[src/rtl/lsu_pkg.sv]
// Shared definitions for the load/store unit: width codes, FSM states, default timeout
// and the request legality rule.
package lsu_pkg;

    localparam logic [2:0] F3_B  = 3'b000;
    localparam logic [2:0] F3_H  = 3'b001;
    localparam logic [2:0] F3_W  = 3'b010;
    localparam logic [2:0] F3_BU = 3'b100;
    localparam logic [2:0] F3_HU = 3'b101;

    localparam int DEFAULT_TIMEOUT = 255;

    typedef enum logic [1:0] {
        S_IDLE = 2'd0,
        S_BUS  = 2'd1,
        S_RESP = 2'd2
    } lsu_state_e;

    // Unsigned widths cannot be stored; sub-word accesses must be naturally aligned.
    function automatic logic is_illegal(input logic store, input logic [2:0] funct3,
                                        input logic [1:0] addr_lo);
        logic bad;
        bad = 1'b0;
        case (funct3)
            F3_B:    bad = 1'b0;
            F3_BU:   bad = store;
            F3_H:    bad = addr_lo[0];
            F3_HU:   bad = store | addr_lo[0];
            F3_W:    bad = (addr_lo != 2'b00);
            default: bad = 1'b1;
        endcase
        return bad;
    endfunction

endpackage

[src/rtl/lsu_lane.sv]
// Byte-lane steering: store byte enables and replicated write data, plus load
// extraction with sign or zero extension.
module lsu_lane
    import lsu_pkg::*;
(
    input  logic [2:0]  funct3,
    input  logic [1:0]  addr_lo,
    input  logic [31:0] wdata,
    input  logic [31:0] rdata,
    output logic [3:0]  be,
    output logic [31:0] wdata_lane,
    output logic [31:0] load_data
);

    logic [31:0] shifted;

    always_comb begin
        be         = 4'b0000;
        wdata_lane = wdata;
        shifted    = rdata >> {addr_lo, 3'b000};
        load_data  = shifted;
        case (funct3)
            F3_B: begin
                be         = 4'b0001 << addr_lo;
                wdata_lane = {4{wdata[7:0]}};
                load_data  = {{24{shifted[7]}}, shifted[7:0]};
            end
            F3_BU: begin
                be         = 4'b0001 << addr_lo;
                wdata_lane = {4{wdata[7:0]}};
                load_data  = {24'h0, shifted[7:0]};
            end
            F3_H: begin
                be         = 4'b0011 << addr_lo;
                wdata_lane = {2{wdata[15:0]}};
                load_data  = {{16{shifted[15]}}, shifted[15:0]};
            end
            F3_HU: begin
                be         = 4'b0011 << addr_lo;
                wdata_lane = {2{wdata[15:0]}};
                load_data  = {16'h0, shifted[15:0]};
            end
            F3_W: begin
                be         = 4'b1111;
                wdata_lane = wdata;
                load_data  = shifted;
            end
            default: begin
                be         = 4'b0000;
                wdata_lane = wdata;
                load_data  = 32'h0;
            end
        endcase
    end

endmodule

[src/rtl/lsu.sv]
// Load/store unit: accepts one core request at a time, drives a single-beat memory bus
// with a bounded wait for acknowledge, and returns a one-cycle response pulse.
module lsu
    import lsu_pkg::*;
#(
    parameter int TIMEOUT = DEFAULT_TIMEOUT
)
(
    input  logic        clk,
    input  logic        rst,
    input  logic        req_valid,
    output logic        req_ready,
    input  logic        req_store,
    input  logic [2:0]  req_funct3,
    input  logic [31:0] req_addr,
    input  logic [31:0] req_wdata,
    output logic        rsp_valid,
    output logic [31:0] rsp_rdata,
    output logic        rsp_err,
    output logic        busy,
    output logic        mem_req,
    output logic        mem_we,
    output logic [31:0] mem_addr,
    output logic [31:0] mem_wdata,
    output logic [3:0]  mem_be,
    input  logic        mem_ack,
    input  logic [31:0] mem_rdata
);

    lsu_state_e  state, state_next;
    logic [15:0] bus_cnt;
    logic        store_q;
    logic [2:0]  funct3_q;
    logic [31:0] addr_q, wdata_q;
    logic        accept, illegal, timed_out;
    logic [3:0]  lane_be;
    logic [31:0] lane_wdata, lane_load;

    assign accept    = req_valid && (state == S_IDLE);
    assign illegal   = is_illegal(req_store, req_funct3, req_addr[1:0]);
    assign timed_out = (bus_cnt == 16'(TIMEOUT - 1));

    lsu_lane u_lane (
        .funct3     (funct3_q),
        .addr_lo    (addr_q[1:0]),
        .wdata      (wdata_q),
        .rdata      (mem_rdata),
        .be         (lane_be),
        .wdata_lane (lane_wdata),
        .load_data  (lane_load)
    );

    always_ff @(posedge clk) begin
        if (rst) state <= S_IDLE;
        else     state <= state_next;
    end

    always_comb begin
        state_next = state;
        case (state)
            S_IDLE:  if (req_valid) state_next = illegal ? S_RESP : S_BUS;
            S_BUS:   if (mem_ack || timed_out) state_next = S_RESP;
            S_RESP:  state_next = S_IDLE;
            default: state_next = S_IDLE;
        endcase
    end

    // An ack in the final counted cycle wins over the timeout.
    always_ff @(posedge clk) begin
        if (rst) begin
            bus_cnt   <= 16'h0;
            store_q   <= 1'b0;
            funct3_q  <= 3'b000;
            addr_q    <= 32'h0;
            wdata_q   <= 32'h0;
            rsp_err   <= 1'b0;
            rsp_rdata <= 32'h0;
        end else begin
            if (accept) begin
                store_q  <= req_store;
                funct3_q <= req_funct3;
                addr_q   <= req_addr;
                wdata_q  <= req_wdata;
                bus_cnt  <= 16'h0;
                if (illegal) begin
                    rsp_err   <= 1'b1;
                    rsp_rdata <= 32'h0;
                end
            end
            if (state == S_BUS) begin
                if (mem_ack) begin
                    rsp_err   <= 1'b0;
                    rsp_rdata <= store_q ? 32'h0 : lane_load;
                end else if (timed_out) begin
                    rsp_err   <= 1'b1;
                    rsp_rdata <= 32'h0;
                end else begin
                    bus_cnt <= bus_cnt + 16'd1;
                end
            end
        end
    end

    assign req_ready = (state == S_IDLE);
    assign busy      = (state != S_IDLE);
    assign rsp_valid = (state == S_RESP);
    assign mem_req   = (state == S_BUS);
    assign mem_we    = mem_req & store_q;
    assign mem_be    = mem_req ? lane_be : 4'b0000;
    assign mem_addr  = mem_req ? {addr_q[31:2], 2'b00} : 32'h0;
    assign mem_wdata = mem_req ? lane_wdata : 32'h0;

endmodule

[config.mk]
export PLATFORM = asap7
export DESIGN_NAME = lsu
export DESIGN_NICKNAME = d
export VERILOG_FILES = /design/src/rtl/lsu_pkg.sv /design/src/rtl/lsu_lane.sv /design/src/rtl/lsu.sv
export SDC_FILE = /design/constraint.sdc
export NUM_CORES = 1
export LEC_CHECK = 0
export BUFFER_PORTS_ARGS = -buffer_cell BUFx2_ASAP7_75t_R
export CORE_MARGIN = 1.2
export CORE_UTILIZATION = 40
export CORNER = BC
export DETAILED_ROUTE_END_ITERATION = 8
export GPL_ROUTABILITY_DRIVEN = 1
export PLACE_DENSITY_LB_ADDON = 0.1
export SLEW_MARGIN = 20
export SYNTH_ARGS = -nofsm -noshare
export SYNTH_HDL_FRONTEND = slang
export SYNTH_HIERARCHICAL = 1
export SYNTH_MINIMUM_KEEP_SIZE = 0
export SYNTH_SLANG_ARGS = --single-unit
[constraint.sdc]
# times in ps, capacitances in fF
create_clock -name clk -period 562 [get_ports clk]
set_input_delay 56.2 -clock clk [delete_from_list [all_inputs] [get_ports clk]]
set_output_delay 56.2 -clock clk [all_outputs]
set_load 5 [all_outputs]
==> results of run 1 <==
[registers in the layout (all words and copies together) (netlist names)]
signal	cells
wdata_q	32
store_q	1
state	2
rsp_rdata	32
rsp_err	1
bus_cnt	16
funct3_q	3
addr_q	32
[area by class of cell]
type	instances	area, sq um
tie cells	2	0.0875
well taps	112	3.27
repair buffers	213	15.6
fillers	1305	117
clock buffers	20	4.68
clock inverters	12	2.64
flip-flops and latches	119	34.7
inverters	94	4.16
multi-input cells	522	51.6
[cell usage in the layout, fill, tap and decap left out, types with 3 or more instances in the layout]
master,count
BUFx2,207
DFFHQNx1,119
INVx1,91
OA211x2,81
AND2x2,61
AO21x1,59
AND3x1,55
NOR2x1,47
NAND2x1,45
OR2x2,41
AO32x1,33
OA21x2,20
BUFx10,16
OR3x1,14
OAI21x1,13
AOI21x1,11
AO21x2,11
OR5x1,8
OR4x1,7
BUFx3,6
CKINVDCx5p33,4
INVx2,3
AND4x1,3
NOR3x1,3
BUFx24,3
[kinds of logic after synthesis]
logic type,after synthesis,synth area share
and+or+nand+nor,287,0.268
AOI/OAI and AO/OA,233,0.263
buffers and inverters,173,0.106
DFF,119,0.360
xor gates and xnor gates,2,0.00332
other,1,0.000453
[power by group]
group / switching (mW) / total, mW / internal [mW]
Clock: 0.175 / 0.434 / 0.258
Combinational: 0.111 / 0.220 / 0.108
Sequential: 0.0109 / 0.357 / 0.346
Total: 0.297 / 1.01 / 0.712
[worst max-delay path by stage]
stage                end        start  slack, ps  cells after the start
2_1_floorplan  mem_be[0]  funct3_q[1]        317                      8
3_3_place_gp   mem_be[0]  funct3_q[1]        224                      6
3_5_place_dp   mem_be[0]  funct3_q[1]        222                      6
4_1_cts        mem_be[0]  funct3_q[1]        157                      6
5_1_grt        mem_be[0]  funct3_q[1]        142                      6
6_report       mem_be[0]  funct3_q[1]        159                      6
[routing by layer]
| metal | up-vias | track usage | routed length (microns) |
|---|---|---|---|
| M4 | 128 | 0.0387 | 236 |
| M3 | 434 | 0.155 | 1040 |
| M1 | 3092 | - | - |
| M5 | 0 | 0.0358 | 141 |
| M6 | 0 | 0 | 0 |
| M2 | 3963 | 0.215 | 1030 |
| M7 | - | 0 | 0 |
==> impl_metrics.csv, run 1 <==
group,metric,value,unit
die,initial_core_util,0.413,
yosys,synth_seq_area_share,0.360,
sta,final_max_slew_viol_count,0,
global_routing,grt_pass1_wl,3700,microns
cts,htreeDepth,4,
detailed_routing,dr.pass1.iters,4,
detailed_routing,drt-vias-per-instance,6.96,
yosys,yosys_warnings,33,
setup_path,crit_arrival,347,ps
cts,cts.sinks,119,
hold_path,hold_class,"primary input to flop",
cts,clock_latency,63,ps
global_routing,grt_start_max_net_pins,70,
setup_path,slowest_stage,"INVx1",
pwr,leakagePower,74.9,nW
cts,cts_tree,"done",
cts,post_cts_resized,0,
die,core-area,234,sq um
yosys,synth_top_area_cell,"DFFHQNx1",
global_routing,grt_pass1_vias,6995,
detailed_routing,dr.first_iter.drc_count,192,
setup_path,worstPathRequired,506,ps
placed_design,finalWeightedCongestion,0.537,
final_layout,antennaDiodeCount,0,
run,maxCapViolations,0,
setup_path,reg2reg_from,"state[0]",
pwr,ir_drop,2.64,mV
yosys,yosys.cell_types.count,31,
global_routing,grt_overflow,0,
yosys,syn_avg_cell_area,0.118,sq um
final_layout,drive_gt1_frac,0.476,
setup_path,crit_path_max_fanout,30,
detailed_routing,drcViolationCount,0,
hold_path,hold_end,"addr_q[14]",
die,io_pins,210,
sta,layout_worst_path_cycle_share,0.718,
final_layout,area_growth,20.9,%
die,die_w,17.9,microns
sta,slew_headroom,0.363,
setup_path,timing.rr.end,"rsp_rdata[13]",
yosys,synthTopCellsByCount,"DFFHQNx1 (119), INVx1 (91), OA211x2 (81), BUFx2 (72), AND2x2 (61)",
sta,finalHoldViolations,0,
global_routing,grt.total_usage,0.0900,
placed_design,place_ws,222,ps
sta,finalSetupViolCount,0,
cts,clockBufferDepth,2,
placed_design,io_buffers,207,
pwr,power,1.01,mW
detailed_routing,wirelength,2450,microns
final_layout,fin_area,117,sq um
cts,numCtsBuffers,17,
hold_path,hold_depth,2,
placed_design,dpl.cell_count,1062,
sta,worstMarginPinSlew,204,ps
setup_path,startpoint_type,"flop",
detailed_routing,antenna_left,0,
sta,max_freq,2480,MHz
sta,final.setup.worst_slack,159,ps
final_layout,fin_util,0.500,
hold_path,min_from,"req_addr[14]",
yosys,ys_ff_latch,119,
yosys,syn_area,96.5,sq um
die,die-area,322,sq um
sta,setup_tns,0,ps
final_layout,layout.cells.non_filler,1094,
detailed_routing,wl_per_cell,2.24,microns
sta,fin_crit,403,ps
yosys,synth.top_cell.area_share,0.360,
cts,root_buffer,"BUFx4",
setup_path,r2r_cells,5,
yosys,synth.most_common_cell,"DFFHQNx1",
sta,rsz0062_at_grt,"false",
setup_path,path_delay_family,"buffers and inverters",
setup_path,reg2reg_slack,247,ps
sta,clock_skew,4.24,ps
die,chipHeight,17.9,microns
setup_path,slowest_delay,84,ps
cts,clkTransAtPathRegs,17,ps
yosys,synthFlopType,"DFFHQNx1",
outcome,outcome,"completed",
cts,cts-hold-fix-buffers,0,
pwr,power_density,8650,nW/um^2
setup_path,critical_path_class,"flop to primary output",
placed_design,dpl-instance-area,109,sq um
die,fp-row-count,56,
yosys,synth_area_leaders,"DFFHQNx1 (36%), OA211x2 (9.8%), AND2x2 (5.5%), BUFx2 (5.4%), AO21x1 (5.3%)",
yosys,syn_inst,815,
final_layout,finalNetCount,1073,
placed_design,dp_hpwl,1770,microns
cts,cts_setup_buffers,0,
yosys,async_flop_share,0,
setup_path,path_common_cell,"INVx1",
setup_path,end_kind,"primary output",
detailed_routing,vias,7617,
sta,hold_slack,10.3,ps
setup_path,cp_cell_sequence,"INVx1 > INVx1 > OR2x2 > AND2x2 > AND3x1 > BUFx2",
setup_path,critPathBufInv,3,
No activity file was read; power rests on OpenSTA's default activity.
==> run 2, diff against run 1 <==
==> constraint.sdc (replaced) <==
# times in ps, capacitances in fF
create_clock -name clk -period 340 [get_ports clk]
set_input_delay 34 -clock clk [delete_from_list [all_inputs] [get_ports clk]]
set_output_delay 34 -clock clk [all_outputs]
set_load 5 [all_outputs]
==> run 2 against run 1 <==
Compared with the run above: clock skew decreased by 0.69 ps; flip-flop and latch count unchanged; cell count increased by 6.9%; sequential power increased by 65%; worst setup slack got worse by 120 ps; highest routed layer is now M6; worst hold slack got worse by 7.6 ps; via count increased by 5.9%; clock power increased by 61%; largest power group unchanged.
==> impl_metrics.csv, run 2 (synthesized netlist as in run 1, its figures left out) <==
group,metric,value,unit
outcome,outcome,"completed",
die,initial_core_util,0.413,
final_layout,reg.largest.list,"addr_q x32, rsp_rdata x32, wdata_q x32",
sta,setup_tns,0,ps
pwr,power_density,13800,nW/um^2
global_routing,grt.total_usage,0.0924,
sta,slew_headroom,0.540,
run,maxCapViolations,0,
sta,rsz0062_at_grt,"false",
cts,cts.sinks,119,
sta,clock_skew,3.54,ps
global_routing,grt_overflow,0,
setup_path,reg2reg_from,"addr_q[1]",
detailed_routing,wirelength,2520,microns
final_layout,fin_area,121,sq um
detailed_routing,dr.pass1.iters,4,
cts,clockBufferDepth,2,
pwr,p_comb_frac,0.229,
setup_path,critical_path_class,"flop to primary output",
detailed_routing,highest_layer,"M6",
die,die_w,17.9,microns
setup_path,reg2reg_slack,92,ps
hold_path,hold_class,"primary input to flop",
placed_design,dpl-instance-area,110,sq um
detailed_routing,dr_wl_m3,1130,microns
detailed_routing,wl_m4,227,microns
setup_path,crit_path_max_fanout,17,
final_layout,n_fill_cell,1298,
setup_path,worstPathRequired,306,ps
detailed_routing,drcViolationCount,0,
pwr,leakagePower,78.4,nW
pwr,ir_drop,5.55,mV
sta,finalSetupViolCount,0,
global_routing,grt_start_max_net_pins,75,
setup_path,cp_cell_sequence,"INVx1 > INVx1 > OR3x1 > OA21x2 > OAI21x1 > AND3x1 > BUFx2",
global_routing,grt_pass1_vias,7458,
pwr,power_switching,465,uW
sta,max_freq,3350,MHz
sta,hold_slack,2.78,ps
sta,finalHoldViolations,0,
hold_path,hold_end,"rsp_rdata[25]",
sta,worstMarginPinSlew,147,ps
setup_path,end_kind,"primary output",
final_layout,layout_common_cells,"BUFx2 (278), DFFHQNx1 (119), INVx1 (91)",
placed_design,io_buffers,207,
hold_path,min_from,"mem_rdata[25]",
final_layout,drive_gt1_frac,0.513,
detailed_routing,drt-vias-per-instance,6.90,
setup_path,startpoint_type,"flop",
die,io_pins,210,
die,die-area,322,sq um
setup_path,crit_arrival,265,ps
setup_path,timing.rr.end,"rsp_rdata[24]",
final_layout,antennaDiodeCount,0,
die,chipHeight,17.9,microns
sta,fin_crit,299,ps
setup_path,slowest_stage,"INVx1",
final_layout,finalNetCount,1149,
detailed_routing,wl_m2,1040,microns
cts,clock_latency,62,ps
pwr,internal_power,1.21,mW
cts,cts_tree,"done",
detailed_routing,wl_per_cell,2.15,microns
final_layout,final_common_cell,"BUFx2",
setup_path,slowest_delay,40,ps
cts,root_buffer,"BUFx4",
die,fp-row-count,56,
sta,final_max_slew_viol_count,0,
placed_design,finalWeightedCongestion,0.545,
global_routing,grt_pass1_wl,3840,microns
placed_design,place_ws,91.9,ps
detailed_routing,antenna_left,0,
detailed_routing,dr.first_iter.drc_count,223,
pwr,power.clock.fraction,0.418,
hold_path,hold_depth,3,
detailed_routing,vias,8070,
cts,htreeDepth,4,
sta,final.setup.worst_slack,41.4,ps
placed_design,dp_hpwl,1790,microns
cts,numCtsBuffers,17,
sta,layout_worst_path_cycle_share,0.878,
final_layout,area_growth,25.5,%
pwr,seq_power_share,0.353,
setup_path,path_common_cell,"INVx1",
setup_path,r2r_cells,7,
cts,clkTransAtPathRegs,12,ps
die,core-area,234,sq um
pwr,swShare,0.278,
-- run 2: worst max-delay path by stage --
| stage | startpoint | end | slack, ps | cells past startpoint |
|---|---|---|---|---|
| finish | funct3_q[0] | mem_be[2] | 41 | 7 |
| global route | funct3_q[0] | mem_be[2] | 29 | 7 |
| CTS | funct3_q[0] | mem_be[2] | 39 | 7 |
| detailed placement | state[0] | rsp_rdata[12] | 92 | 5 |
| global placement | state[0] | rsp_rdata[13] | 95 | 5 |
| floorplan | funct3_q[1] | mem_be[0] | 117 | 8 |
-- run 2: area by class of cell --
type / count / area [sq um] / area share
Clock inverter: 9 / 0.889 / 0.00735
Inverter: 94 / 4.16 / 0.0343
Clock buffer: 23 / 5.06 / 0.0418
Tie cell: 2 / 0.0875 / 0.000723
Multi-Input combinational cell: 522 / 51.6 / 0.426
Timing Repair Buffer: 289 / 21.3 / 0.176
Sequential cell: 119 / 34.7 / 0.287
Tap cell: 112 / 3.27 / 0.0270
-- run 2: metal layers --
layer | vias up | GRT usage
M4 | 139 | 0.0349
M3 | 470 | 0.171
M1 | 3244 | -
M6 | 0 | 0
M7 | - | 0
M5 | 4 | 0.0333
M2 | 4213 | 0.215
-- run 2: critical path, delay by kind of cell (launching register included) --
kind	cells	cell delay (ps)
AO/OA/AOI/OAI	2	23
AND/OR/NAND/NOR	2	47
buffers and inverters	3	98
flip-flops	1	34
-- run 2: timing repair --
action	CTS	global route
setup buffers	0	0
hold buffers	71	0
endpoints found under the setup margin	0	0
hold endpoints to repair	73	0
gates resized for setup	0	0
-- run 2: metrics by stage --
step                      cells  power, mW  utilization
after global placement     1067      0.969        0.471
after floorplan             816      0.917            -
after detailed placement   1067      0.969        0.471
after CTS                  1170       1.68        0.518
final                      1170       1.67        0.518
after global routing       1170       1.71        0.518
-- run 2: power by group through the flow --
stage	sequential [mW]	clock [mW]	combinational, mW
after floorplan	0.604	0	0.312
after global routing	0.592	0.722	0.400
after global placement	0.605	0	0.364
after detailed placement	0.606	0	0.363
final	0.590	0.698	0.383
after CTS	0.590	0.706	0.383
==> run 3, diff against run 2 <==
--- a/config.mk
+++ b/config.mk
@@ -11,6 +11,7 @@
 export CORNER = BC
 export DETAILED_ROUTE_END_ITERATION = 8
 export GPL_ROUTABILITY_DRIVEN = 1
+export HOLD_SLACK_MARGIN = 6.0
 export PLACE_DENSITY_LB_ADDON = 0.1
 export SLEW_MARGIN = 20
 export SYNTH_ARGS = -nofsm -noshare
==> constraint.sdc (replaced) <==
# times in ps, capacitances in fF
create_clock -name clk -period 270 [get_ports clk]
set_input_delay 27 -clock clk [delete_from_list [all_inputs] [get_ports clk]]
set_output_delay 27 -clock clk [all_outputs]
set_load 5 [all_outputs]
==> run 3 against run 2 <==
Compared with the run above: total power is 26% higher; core utilization increased by 3.0 points; final area rose by 5.9%.
==> impl_metrics.csv, run 3 (synthesized netlist as in run 1, its figures left out) <==
group,metric,value,unit
detailed_routing,wirelength,2600,microns
die,fp-row-count,56,
placed_design,dpl.cell_count,1074,
die,core-area,234,sq um
cts,root_buffer,"BUFx4",
sta,rsz0062_at_grt,"false",
cts,htreeDepth,4,
final_layout,layout_common_cells,"BUFx2 (369), DFFHQNx1 (118), INVx1 (88)",
placed_design,finalWeightedCongestion,0.536,
final_layout,fin_area,128,sq um
pwr,power_density,16500,nW/um^2
global_routing,grt.total_usage,0.0961,
die,initial_core_util,0.413,
final_layout,antennaDiodeCount,0,
cts,clkTransAtPathRegs,11,ps
sta,clock_skew,3.49,ps
die,die-area,322,sq um
final_layout,drive_gt1_frac,0.557,
sta,final_max_slew_viol_count,0,
die,die_w,17.9,microns
detailed_routing,drt-vias-per-instance,6.82,
sta,final.setup.worst_slack,11.0,ps
final_layout,area_growth,32.8,%
global_routing,grt_overflow,0,
detailed_routing,dr.pass1.iters,4,
sta,max_freq,3860,MHz
sta,hold_slack,9.13,ps
sta,worstMarginPinSlew,98.1,ps
pwr,ir_drop,5.28,mV
final_layout,area.sequential,34.7,sq um
global_routing,grt_pass1_wl,4010,microns
final_layout,finalNetCount,1245,
hold_path,hold_depth,4,
setup_path,worstPathRequired,243,ps
pwr,power,2.11,mW
setup_path,end_kind,"primary output",
sta,setup_tns,0,ps
final_layout,multiInputGateArea,51.6,sq um
setup_path,r2r_cells,4,
sta,fin_crit,259,ps
die,chipHeight,17.9,microns
sta,layout_worst_path_cycle_share,0.959,
detailed_routing,antenna_left,0,
run,maxCapViolations,0,
cts,cts_setup_buffers,0,
detailed_routing,vias,8630,
hold_path,hold_class,"primary input to flop",
setup_path,crit_arrival,232,ps
outcome,outcome,"completed",
final_layout,n_fill_cell,1324,
final_layout,reg.largest.list,"addr_q x32, rsp_rdata x32, wdata_q x32",
cts,clockBufferDepth,2,
final_layout,final_common_cell,"BUFx2",
sta,slew_headroom,0.693,
global_routing,grt_start_max_net_pins,45,
pwr,leakagePower,83.0,nW
detailed_routing,drcViolationCount,0,
placed_design,io_buffers,207,
cts,cts.sinks,119,
sta,finalHoldViolations,0,
cts,clock_latency,61,ps
setup_path,startpoint_type,"flop",
detailed_routing,wl_per_cell,2.06,microns
placed_design,dp_hpwl,1810,microns
die,io_pins,210,
detailed_routing,dr.first_iter.drc_count,200,
final_layout,layout.cells.non_filler,1266,
global_routing,grt_pass1_vias,8066,
sta,finalSetupViolCount,0,
placed_design,place_ws,48.2,ps
placed_design,dpl-instance-area,111,sq um
final_layout,fin_util,0.549,
setup_path,crit_path_max_fanout,37,
cts,cts_tree,"done",
setup_path,critical_path_class,"flop to primary output",
cts,numCtsBuffers,17,
==> run 3: cell count changes in the layout (fill, tap and decap cells not counted), sizes merged <==
cell	previous run	this run
BUF	312	409
INV	103	102
==> run 3: critical path, stage by stage (launching register included) <==
cell and delay (ps):
DFFHQNx2 53, INVx1 16, BUFx3 29, AND3x1 28, BUFx2 20
==> run 3: per-layer routing <==
layer | vias to the layer above | wire [microns] | global-route usage
M7 | - | 0 | 0
M1 | 3436 | - | -
M4 | 138 | 249 | 0.0355
M5 | 4 | 131 | 0.0355
M3 | 526 | 1170 | 0.180
M2 | 4526 | 1050 | 0.221
M6 | 0 | 0 | 0
==> run 3: worst paths after layout <==
path	from	to	slack, ps
hold reg to reg	rsp_err	rsp_err	40
setup reg to reg	bus_cnt[4]	rsp_rdata[8]	52
hold / removal	mem_rdata[31]	rsp_rdata[31]	9
setup / recovery	state[0]	mem_wdata[23]	11
==> run 3: layout make-up <==
cell class              instances  share of cell area
well taps                     112              0.0255
flip-flops and latches        119               0.271
clock inverters                 8             0.00501
multi-input cells             522               0.402
clock buffers                  24              0.0395
repair buffers                385               0.223
inverters                      94              0.0329
tie cells                       2            0.000683
==> run 3: repair_timing <==
action                                  4_1_cts  5_1_grt
endpoints found under the setup margin       57       30
pin swaps                                     0        0
endpoints found under the hold margin        87        5
hold buffers                                155        5
resized for setup                             5        4
==> run 3: where the power goes <==
part	internal [mW]	total (mW)	switching, mW
combinational	0.267	0.516	0.248
clock	0.540	0.849	0.309
sequential	0.721	0.745	0.0234
